--- src/rtl/usb_token_arbiter_if.sv ---
// ----------------------------------------------------------------------------
// usb_token_arbiter_if
// Purpose : Bundles the SOF request, transfer request and token generator
//           handshakes of the USB token arbiter.
// Modports: master - arbiter side (drives sof_ready/sof_done, xfer_gnt/done,
//                    tok_* fields, tok_start, tok_err)
//           slave  - environment side (SOF generator, requesters, token
//                    generator)
// ----------------------------------------------------------------------------
interface usb_token_arbiter_if;
    // SOF generator handshake
    logic        sof_start;
    logic [10:0] sof_frame;
    logic        sof_ready;
    logic        sof_done;
    // Transfer requesters (two, packed per requester)
    logic [1:0]  xfer_req;
    logic [3:0]  xfer_type;
    logic [13:0] xfer_addr;
    logic [7:0]  xfer_endp;
    logic [1:0]  xfer_gnt;
    logic [1:0]  xfer_done;
    // Token generator handshake
    logic        tok_start;
    logic [1:0]  tok_type;
    logic [6:0]  tok_addr;
    logic [3:0]  tok_endp;
    logic [10:0] tok_frame;
    logic        tok_ready;
    logic        tok_done;
    logic        tok_err;

    modport master (
        input  sof_start, sof_frame, xfer_req, xfer_type, xfer_addr, xfer_endp,
               tok_ready, tok_done,
        output sof_ready, sof_done, xfer_gnt, xfer_done, tok_start, tok_type,
               tok_addr, tok_endp, tok_frame, tok_err
    );

    modport slave (
        output sof_start, sof_frame, xfer_req, xfer_type, xfer_addr, xfer_endp,
               tok_ready, tok_done,
        input  sof_ready, sof_done, xfer_gnt, xfer_done, tok_start, tok_type,
               tok_addr, tok_endp, tok_frame, tok_err
    );
endinterface

--- src/rtl/usb_token_arbiter.sv ---
// ----------------------------------------------------------------------------
// usb_token_arbiter
// Purpose : Arbitrates a single USB token generator between the SOF generator
//           (highest priority) and two round-robin transfer requesters, with
//           an end-of-frame guard window and a done timeout.
// Ports   : clk, rst_n (sync, active-low), enable, speed (01 FS, 10 HS,
//           others FS), bus (usb_token_arbiter_if.master), owner
//           (00 none, 01 SOF, 10 req0, 11 req1), frame_timer, eof_block.
// ----------------------------------------------------------------------------
module usb_token_arbiter #(
    parameter logic [15:0] FS_GUARD     = 16'd3000,
    parameter logic [15:0] HS_GUARD     = 16'd600,
    parameter logic [15:0] DONE_TIMEOUT = 16'd4095
) (
    input  logic                       clk,
    input  logic                       rst_n,
    input  logic                       enable,
    input  logic [1:0]                 speed,
    usb_token_arbiter_if.master        bus,
    output logic [1:0]                 owner,
    output logic [15:0]                frame_timer,
    output logic                       eof_block
);

    localparam logic [15:0] FsLimit = 16'd60000 - FS_GUARD;
    localparam logic [15:0] HsLimit = 16'd7500 - HS_GUARD;

    localparam logic [1:0] OwnNone = 2'b00;
    localparam logic [1:0] OwnSof  = 2'b01;

    typedef enum logic [1:0] {StIdle, StIssue, StWaitDone} state_e;

    state_e      state_q, state_d;
    logic        sof_pend_q, sof_pend_d;
    logic [10:0] sof_frame_q, sof_frame_d;
    logic        rr_q, rr_d;           // requester index holding priority
    logic [1:0]  owner_q, owner_d;
    logic [15:0] frame_timer_q, frame_timer_d;
    logic [15:0] cnt_q, cnt_d;
    logic        tok_start_q, tok_start_d;
    logic [1:0]  tok_type_q, tok_type_d;
    logic [6:0]  tok_addr_q, tok_addr_d;
    logic [3:0]  tok_endp_q, tok_endp_d;
    logic [10:0] tok_frame_q, tok_frame_d;
    logic        sof_done_q, sof_done_d;
    logic [1:0]  xfer_gnt_q, xfer_gnt_d;
    logic [1:0]  xfer_done_q, xfer_done_d;
    logic        tok_err_q, tok_err_d;
    logic        win;

    // Speed codes other than HS fall back to the FS window.
    assign eof_block = (speed == 2'b10) ? (frame_timer_q >= HsLimit)
                                        : (frame_timer_q >= FsLimit);

    // A lone requester wins outright; the pointer only breaks ties.
    assign win = (&bus.xfer_req) ? rr_q : bus.xfer_req[1];

    always_comb begin
        state_d       = state_q;
        sof_pend_d    = sof_pend_q;
        sof_frame_d   = sof_frame_q;
        rr_d          = rr_q;
        owner_d       = owner_q;
        cnt_d         = cnt_q;
        tok_type_d    = tok_type_q;
        tok_addr_d    = tok_addr_q;
        tok_endp_d    = tok_endp_q;
        tok_frame_d   = tok_frame_q;
        tok_start_d   = 1'b0;
        sof_done_d    = 1'b0;
        xfer_gnt_d    = 2'b00;
        xfer_done_d   = 2'b00;
        tok_err_d     = 1'b0;
        frame_timer_d = (frame_timer_q == 16'hFFFF) ? frame_timer_q : frame_timer_q + 16'd1;

        if (bus.sof_start && !sof_pend_q) begin
            sof_pend_d  = 1'b1;
            sof_frame_d = bus.sof_frame;
        end

        unique case (state_q)
            StIdle: begin
                cnt_d = '0;
                // Only the registered pending flag is considered here.
                if (sof_pend_q) begin
                    owner_d     = OwnSof;
                    tok_type_d  = 2'b10;
                    tok_addr_d  = '0;
                    tok_endp_d  = '0;
                    tok_frame_d = sof_frame_q;
                    state_d     = StIssue;
                end else if (!eof_block && (|bus.xfer_req)) begin
                    owner_d     = {1'b1, win};
                    tok_type_d  = win ? bus.xfer_type[3:2]  : bus.xfer_type[1:0];
                    tok_addr_d  = win ? bus.xfer_addr[13:7] : bus.xfer_addr[6:0];
                    tok_endp_d  = win ? bus.xfer_endp[7:4]  : bus.xfer_endp[3:0];
                    tok_frame_d = '0;
                    state_d     = StIssue;
                end
            end
            StIssue: begin
                if (bus.tok_ready) begin
                    tok_start_d = 1'b1;
                    cnt_d       = '0;
                    state_d     = StWaitDone;
                    if (owner_q == OwnSof) begin
                        frame_timer_d = '0;
                    end else begin
                        xfer_gnt_d[owner_q[0]] = 1'b1;
                        rr_d                   = ~owner_q[0];
                    end
                end
            end
            StWaitDone: begin
                if (bus.tok_done) begin
                    if (owner_q == OwnSof) begin
                        sof_done_d = 1'b1;
                        sof_pend_d = 1'b0;
                    end else begin
                        xfer_done_d[owner_q[0]] = 1'b1;
                    end
                    owner_d = OwnNone;
                    state_d = StIdle;
                end else if (cnt_q == DONE_TIMEOUT - 16'd1) begin
                    // Timeout after DONE_TIMEOUT waiting cycles; no done pulse.
                    tok_err_d = 1'b1;
                    if (owner_q == OwnSof) begin
                        sof_pend_d = 1'b0;
                    end
                    owner_d = OwnNone;
                    state_d = StIdle;
                end else begin
                    cnt_d = cnt_q + 16'd1;
                end
            end
            default: begin
                state_d = StIdle;
                owner_d = OwnNone;
            end
        endcase

        // Disable abandons any token silently and freezes the frame timer.
        if (!enable) begin
            state_d       = StIdle;
            owner_d       = OwnNone;
            sof_pend_d    = 1'b0;
            frame_timer_d = '0;
            cnt_d         = '0;
            tok_start_d   = 1'b0;
            sof_done_d    = 1'b0;
            xfer_gnt_d    = 2'b00;
            xfer_done_d   = 2'b00;
            tok_err_d     = 1'b0;
            rr_d          = rr_q;
        end
    end

    always_ff @(posedge clk) begin
        if (!rst_n) begin
            state_q       <= StIdle;
            sof_pend_q    <= 1'b0;
            sof_frame_q   <= '0;
            rr_q          <= 1'b0;
            owner_q       <= OwnNone;
            frame_timer_q <= '0;
            cnt_q         <= '0;
            tok_start_q   <= 1'b0;
            tok_type_q    <= '0;
            tok_addr_q    <= '0;
            tok_endp_q    <= '0;
            tok_frame_q   <= '0;
            sof_done_q    <= 1'b0;
            xfer_gnt_q    <= 2'b00;
            xfer_done_q   <= 2'b00;
            tok_err_q     <= 1'b0;
        end else begin
            state_q       <= state_d;
            sof_pend_q    <= sof_pend_d;
            sof_frame_q   <= sof_frame_d;
            rr_q          <= rr_d;
            owner_q       <= owner_d;
            frame_timer_q <= frame_timer_d;
            cnt_q         <= cnt_d;
            tok_start_q   <= tok_start_d;
            tok_type_q    <= tok_type_d;
            tok_addr_q    <= tok_addr_d;
            tok_endp_q    <= tok_endp_d;
            tok_frame_q   <= tok_frame_d;
            sof_done_q    <= sof_done_d;
            xfer_gnt_q    <= xfer_gnt_d;
            xfer_done_q   <= xfer_done_d;
            tok_err_q     <= tok_err_d;
        end
    end

    assign bus.sof_ready = ~sof_pend_q;
    assign bus.sof_done  = sof_done_q;
    assign bus.xfer_gnt  = xfer_gnt_q;
    assign bus.xfer_done = xfer_done_q;
    assign bus.tok_start = tok_start_q;
    assign bus.tok_type  = tok_type_q;
    assign bus.tok_addr  = tok_addr_q;
    assign bus.tok_endp  = tok_endp_q;
    assign bus.tok_frame = tok_frame_q;
    assign bus.tok_err   = tok_err_q;
    assign owner         = owner_q;
    assign frame_timer   = frame_timer_q;

endmodule

--- src/flat_wrapper.sv ---
// flat-port wrapper written by rule: the top's interface ports become plain ports
module usb_token_arbiter_flat 
#(
    parameter logic [15:0] FS_GUARD     = 16'd3000,
    parameter logic [15:0] HS_GUARD     = 16'd600,
    parameter logic [15:0] DONE_TIMEOUT = 16'd4095
)
  (clk, rst_n, enable, speed, owner, frame_timer, eof_block, bus_sof_start, bus_sof_frame, bus_xfer_req, bus_xfer_type, bus_xfer_addr, bus_xfer_endp, bus_tok_ready, bus_tok_done, bus_sof_ready, bus_sof_done, bus_xfer_gnt, bus_xfer_done, bus_tok_start, bus_tok_type, bus_tok_addr, bus_tok_endp, bus_tok_frame, bus_tok_err);
  usb_token_arbiter_if bus_i ();
  input  logic clk;
  input  logic rst_n;
  input  logic enable;
  input  logic [1:0] speed;
  output logic [1:0] owner;
  output logic [15:0] frame_timer;
  output logic eof_block;
  input wire logic [$bits(bus_i.sof_start)-1:0] bus_sof_start;
  input wire logic [$bits(bus_i.sof_frame)-1:0] bus_sof_frame;
  input wire logic [$bits(bus_i.xfer_req)-1:0] bus_xfer_req;
  input wire logic [$bits(bus_i.xfer_type)-1:0] bus_xfer_type;
  input wire logic [$bits(bus_i.xfer_addr)-1:0] bus_xfer_addr;
  input wire logic [$bits(bus_i.xfer_endp)-1:0] bus_xfer_endp;
  input wire logic [$bits(bus_i.tok_ready)-1:0] bus_tok_ready;
  input wire logic [$bits(bus_i.tok_done)-1:0] bus_tok_done;
  output wire logic [$bits(bus_i.sof_ready)-1:0] bus_sof_ready;
  output wire logic [$bits(bus_i.sof_done)-1:0] bus_sof_done;
  output wire logic [$bits(bus_i.xfer_gnt)-1:0] bus_xfer_gnt;
  output wire logic [$bits(bus_i.xfer_done)-1:0] bus_xfer_done;
  output wire logic [$bits(bus_i.tok_start)-1:0] bus_tok_start;
  output wire logic [$bits(bus_i.tok_type)-1:0] bus_tok_type;
  output wire logic [$bits(bus_i.tok_addr)-1:0] bus_tok_addr;
  output wire logic [$bits(bus_i.tok_endp)-1:0] bus_tok_endp;
  output wire logic [$bits(bus_i.tok_frame)-1:0] bus_tok_frame;
  output wire logic [$bits(bus_i.tok_err)-1:0] bus_tok_err;
  assign bus_i.sof_start = bus_sof_start;
  assign bus_i.sof_frame = bus_sof_frame;
  assign bus_i.xfer_req = bus_xfer_req;
  assign bus_i.xfer_type = bus_xfer_type;
  assign bus_i.xfer_addr = bus_xfer_addr;
  assign bus_i.xfer_endp = bus_xfer_endp;
  assign bus_i.tok_ready = bus_tok_ready;
  assign bus_i.tok_done = bus_tok_done;
  assign bus_sof_ready = bus_i.sof_ready;
  assign bus_sof_done = bus_i.sof_done;
  assign bus_xfer_gnt = bus_i.xfer_gnt;
  assign bus_xfer_done = bus_i.xfer_done;
  assign bus_tok_start = bus_i.tok_start;
  assign bus_tok_type = bus_i.tok_type;
  assign bus_tok_addr = bus_i.tok_addr;
  assign bus_tok_endp = bus_i.tok_endp;
  assign bus_tok_frame = bus_i.tok_frame;
  assign bus_tok_err = bus_i.tok_err;
  usb_token_arbiter #(.FS_GUARD(FS_GUARD), .HS_GUARD(HS_GUARD), .DONE_TIMEOUT(DONE_TIMEOUT)) u_core (.clk(clk), .rst_n(rst_n), .enable(enable), .speed(speed), .bus(bus_i), .owner(owner), .frame_timer(frame_timer), .eof_block(eof_block));
endmodule
--- config.mk ---
export PLATFORM = asap7
export DESIGN_NAME = usb_token_arbiter_flat
export DESIGN_NICKNAME = d
export VERILOG_FILES = /design/src/rtl/usb_token_arbiter_if.sv /design/src/rtl/usb_token_arbiter.sv /design/src/flat_wrapper.sv
export SDC_FILE = /design/constraint.sdc
export NUM_CORES = 1
export LEC_CHECK = 0
export BUFFER_PORTS_ARGS = -buffer_cell BUFx2_ASAP7_75t_R
export CORE_MARGIN = 1.2
export CORE_UTILIZATION = 55
export CORNER = BC
export CTS_CLUSTER_SIZE = 24
export DETAILED_ROUTE_END_ITERATION = 16
export GPL_ROUTABILITY_DRIVEN = 0
export PLACE_DENSITY = 0.82
export RECOVER_POWER = 25
export SLEW_MARGIN = 30
export SYNTH_ARGS = -nofsm -noshare
export SYNTH_HDL_FRONTEND = slang
export SYNTH_SLANG_ARGS = --single-unit
--- constraint.sdc ---
# times in ps, capacitances in fF
create_clock -name clk -period 270 [get_ports clk]
set_input_delay 0 -clock clk [delete_from_list [all_inputs] [get_ports clk]]
set_output_delay 0 -clock clk [all_outputs]
set_load 2 [all_outputs]
==> results.txt <==
- The flow ran to the end, and the final reports show no timing, DRC or antenna violations.
- Placement Rows: 36
- The worst setup path is captured at a flip-flop.
- Global router's overall resource usage: 9.24%
- Count of final setup violators: 0
* Chip width: 12.5 um
* Buffer levels on the longest clock path: 2
- Once detail routing completed, the nets flagged for antenna violations numbered 0.
* Most frequent cells in the layout: BUFx2_ASAP7_75t_R, DFFHQNx1_ASAP7_75t_R, INVx1_ASAP7_75t_R
* VDD IR max: approximately 5900 uV
- Vias: between 4,000 and 5,000
- The finished layout holds 694 standard cells, fillers aside.
- Maximum Capacitance Violations: 0
- Count of final max-slew check failures: 0
- From bottom edge to top edge, the die measures 12.5 um.
- Post-CTS setup buffers: 0
- Diodes inserted: 0
- HPWL reported at the end of detailed placement: ~820 um
- Total power per unit cell area: 12,900 mW/mm2
* Worst-margin pin slew: between 100 and 150 ps
- Path category of the worst min-delay check: input port to flip-flop
- Leakage power: 45.0 nW
- Clock tree from TritonCTS: built
* DRC marker count from the first detailed-route iteration: 139
- Total overflow reported by the global router: 0
- Data on the critical path arrives at its endpoint at 285 ps.
* Global route hottest layer: M2
- Before antenna repair, the detailed router went through 3 iterations.
* Layout overhead on the synthesized area: 26.8%
* Post-synthesis instance area: 56.5 um2
- Number of register bits inferred by synthesis: 80
- After clock tree synthesis, the clock-pin slew on the worst setup and hold paths is between 30 and 40 ps.
* Post-layout worst setup margin: 24.7 ps
- # IOs: 98
- The tree is rooted in a BUFx2_ASAP7_75t_R.
- After detailed routing, the average wire length per cell comes to about 1.7 um.
* Biggest fanout along the worst timing path: 8
- Largest net degree at the start of global routing: 28
* Most common cell after layout, fill and taps aside: BUFx2_ASAP7_75t_R
- The H-tree was split into 3 levels.
* Number of buffers inserted during clock tree synthesis: 9
- Startpoint class of the critical path: flip-flop
- Sum of negative setup slack: 0 ps
* Post-placement worst setup slack: between 20 and 30 ps
* DIE AREA: 157 um2
* Initial standard-cell utilization of the core: 57.9%
- Core region area: 97.6 um2
- Share of final-layout standard cells stronger than drive strength 1: 48.2%
* Worst Hold Path Cells: 3
* Drc violations: 0
* Data required time of the critical path: between 300 and 400 ps
- Minimum clock period after layout: 245 ps
- Global routing used 20.5% of the available M2 tracks.
* Via count of the first global-routing pass: between 4,000 and 5,000
* Max-slew headroom at the worst pin: 55.7%
- A synthesized cell averages 0.127 um2.
- The final critical path takes up between 90% and 100% of the cycle.
- Class of the most critical setup path: flip-flop to flip-flop
- Global routing consumed, on the M3 layer, about a fifth of the routing resources.
* Clk Latency, worst-skew pair: 48 ps
- Syn_nets: 493
- The final-report hold violation count came to 0.
- PostCTS Resize Cnt: 0
- Gate count after technology mapping: 446
- Unrepaired setup endpoints after global routing: no
* Vias per cell: around 6.4
* Grt M4 use: between 2 and 3%
- The synthesized netlist contains 36 unique library cells.
* Count of input and output buffers: 97
- For this run, the number of Yosys warnings is 1.
- Number of cells on the worst reg-to-reg path: 7
- Portion of the post-synthesis area used by sequential elements: 41.3%
- Clock tree synthesis found a total of 80 sinks.
- Number of cells after detailed placement: 605
- The first global-routing pass estimated 1.88 mm of wire.
- Clock skew on the completed layout was measured at 4.45 ps.
* Maximum operating frequency: 4.08 GHz
- WL final: between 1 and 1.5 mm
- Net count, final: around 670
-- critical path: stages (launching register included) --
cell                  delay [ps]
DFFHQNx1_ASAP7_75t_R          52
OR4x2_ASAP7_75t_R             43
OR4x1_ASAP7_75t_R             29
AND4x2_ASAP7_75t_R            17
AO221x1_ASAP7_75t_R           41
BUFx3_ASAP7_75t_R             29
NOR2x1_ASAP7_75t_R             9
OA21x2_ASAP7_75t_R            16
-- final timing paths --
check                                                to  slack (ps)                   from
worst min register to register  u_core.bus.tok_frame[4]          35  u_core.sof_frame_q[4]
worst max register to register   u_core.bus.tok_addr[0]          25  u_core.frame_timer[6]
worst max-delay path             u_core.bus.tok_addr[0]          25  u_core.frame_timer[6]
worst min-delay path                        u_core.rr_q           3                  rst_n
-- through the flow --
stage          cell area (um2)  total power [mW]  hold WS (ps)  utilization [%]
6_report                  71.6             0.923          2.56             73.4
5_1_grt                   71.6             0.947         0.328             73.4
4_1_cts                   71.1             0.919        0.0432             72.8
3_5_place_dp              64.6             0.620          19.1             66.2
3_3_place_gp              64.6             0.619          18.7             66.2
2_1_floorplan             56.5             0.591        -0.454                -
-- area by class of cell --
type / instances / area, um2
tap: 72 / 2.10
clock inverter: 3 / 0.262
timing repair buffer: 181 / 13.4
multi-input combinational: 271 / 27.9
sequential: 80 / 23.3
clock buffer: 12 / 1.40
inverter: 75 / 3.28
fill: 502 / 26.0
-- flip-flops by register name (all words and copies together), names as in the netlist --
signal and count:
u_core.cnt_q 16, u_core.bus.tok_start 1, u_core.sof_pend_q 1, u_core.rr_q 1, u_core.owner 2, u_core.bus.tok_type 2
u_core.bus.xfer_gnt 2, u_core.bus.xfer_done 2, u_core.sof_frame_q 11, u_core.frame_timer 16, u_core.state_q 2, u_core.bus.tok_err 1
u_core.bus.tok_addr 7, u_core.bus.sof_done 1, u_core.bus.tok_endp 4, u_core.bus.tok_frame 11
-- cells in the mapped netlist, drive strengths merged --
master   n  area share (%)
BUF     20             3.5
AND3    29             4.5
OR4     12             2.2
OA22     1            0.26
OAI22   11             2.8
AND2    29             4.6
AO21    24             3.7
XNOR2    9             2.6
OA21    27             4.9
OR3     12             1.9
INV     75             5.8
DFFHQN  80              41
NOR3     3            0.85
AOI211   2            0.62
AO221    1            0.26
AND4     8             1.5
OA211   21             4.3
OAI21    6             1.2
AND5     1            0.21
OA31     1            0.39
XOR2     1            0.28
OR5      6             1.2
AOI21    6             1.2
NOR2    24             3.7
NAND2   26             4.0
OR2     11             2.0
-- logic make-up after synthesis --
logic type | synth area share (%)
AOI/OAI and AO/OA | 19.8
buffers and inverters | 9.32
DFF | 41.3
and+or+nand+nor | 26.7
xor gates and xnor gates | 2.87
-- layer usage --
metal | share of wire (%) | wire, um | vias to the layer above
M1 | - | - | 1830
M5 | 3.7 | 44 | 0
M2 | 37 | 442 | 2323
M6 | 0 | 0 | 0
M7 | 0 | 0 | -
M4 | 10 | 122 | 55
M3 | 49 | 592 | 226
-- report_power, final --
group | total [mW] | switching (mW) | internal [mW]
combinational | 0.155 | 0.0708 | 0.0841
sequential | 0.476 | 0.0128 | 0.463
clock | 0.292 | 0.161 | 0.131
total | 0.923 | 0.244 | 0.679
-- what timing repair did --
item / 4_1_cts / 5_1_grt
hold endpoints to repair: 38 / 4
hold buffers: 66 / 8
endpoints found under the setup margin: 0 / 0
Note: power is estimated with default switching activity, not from simulation.
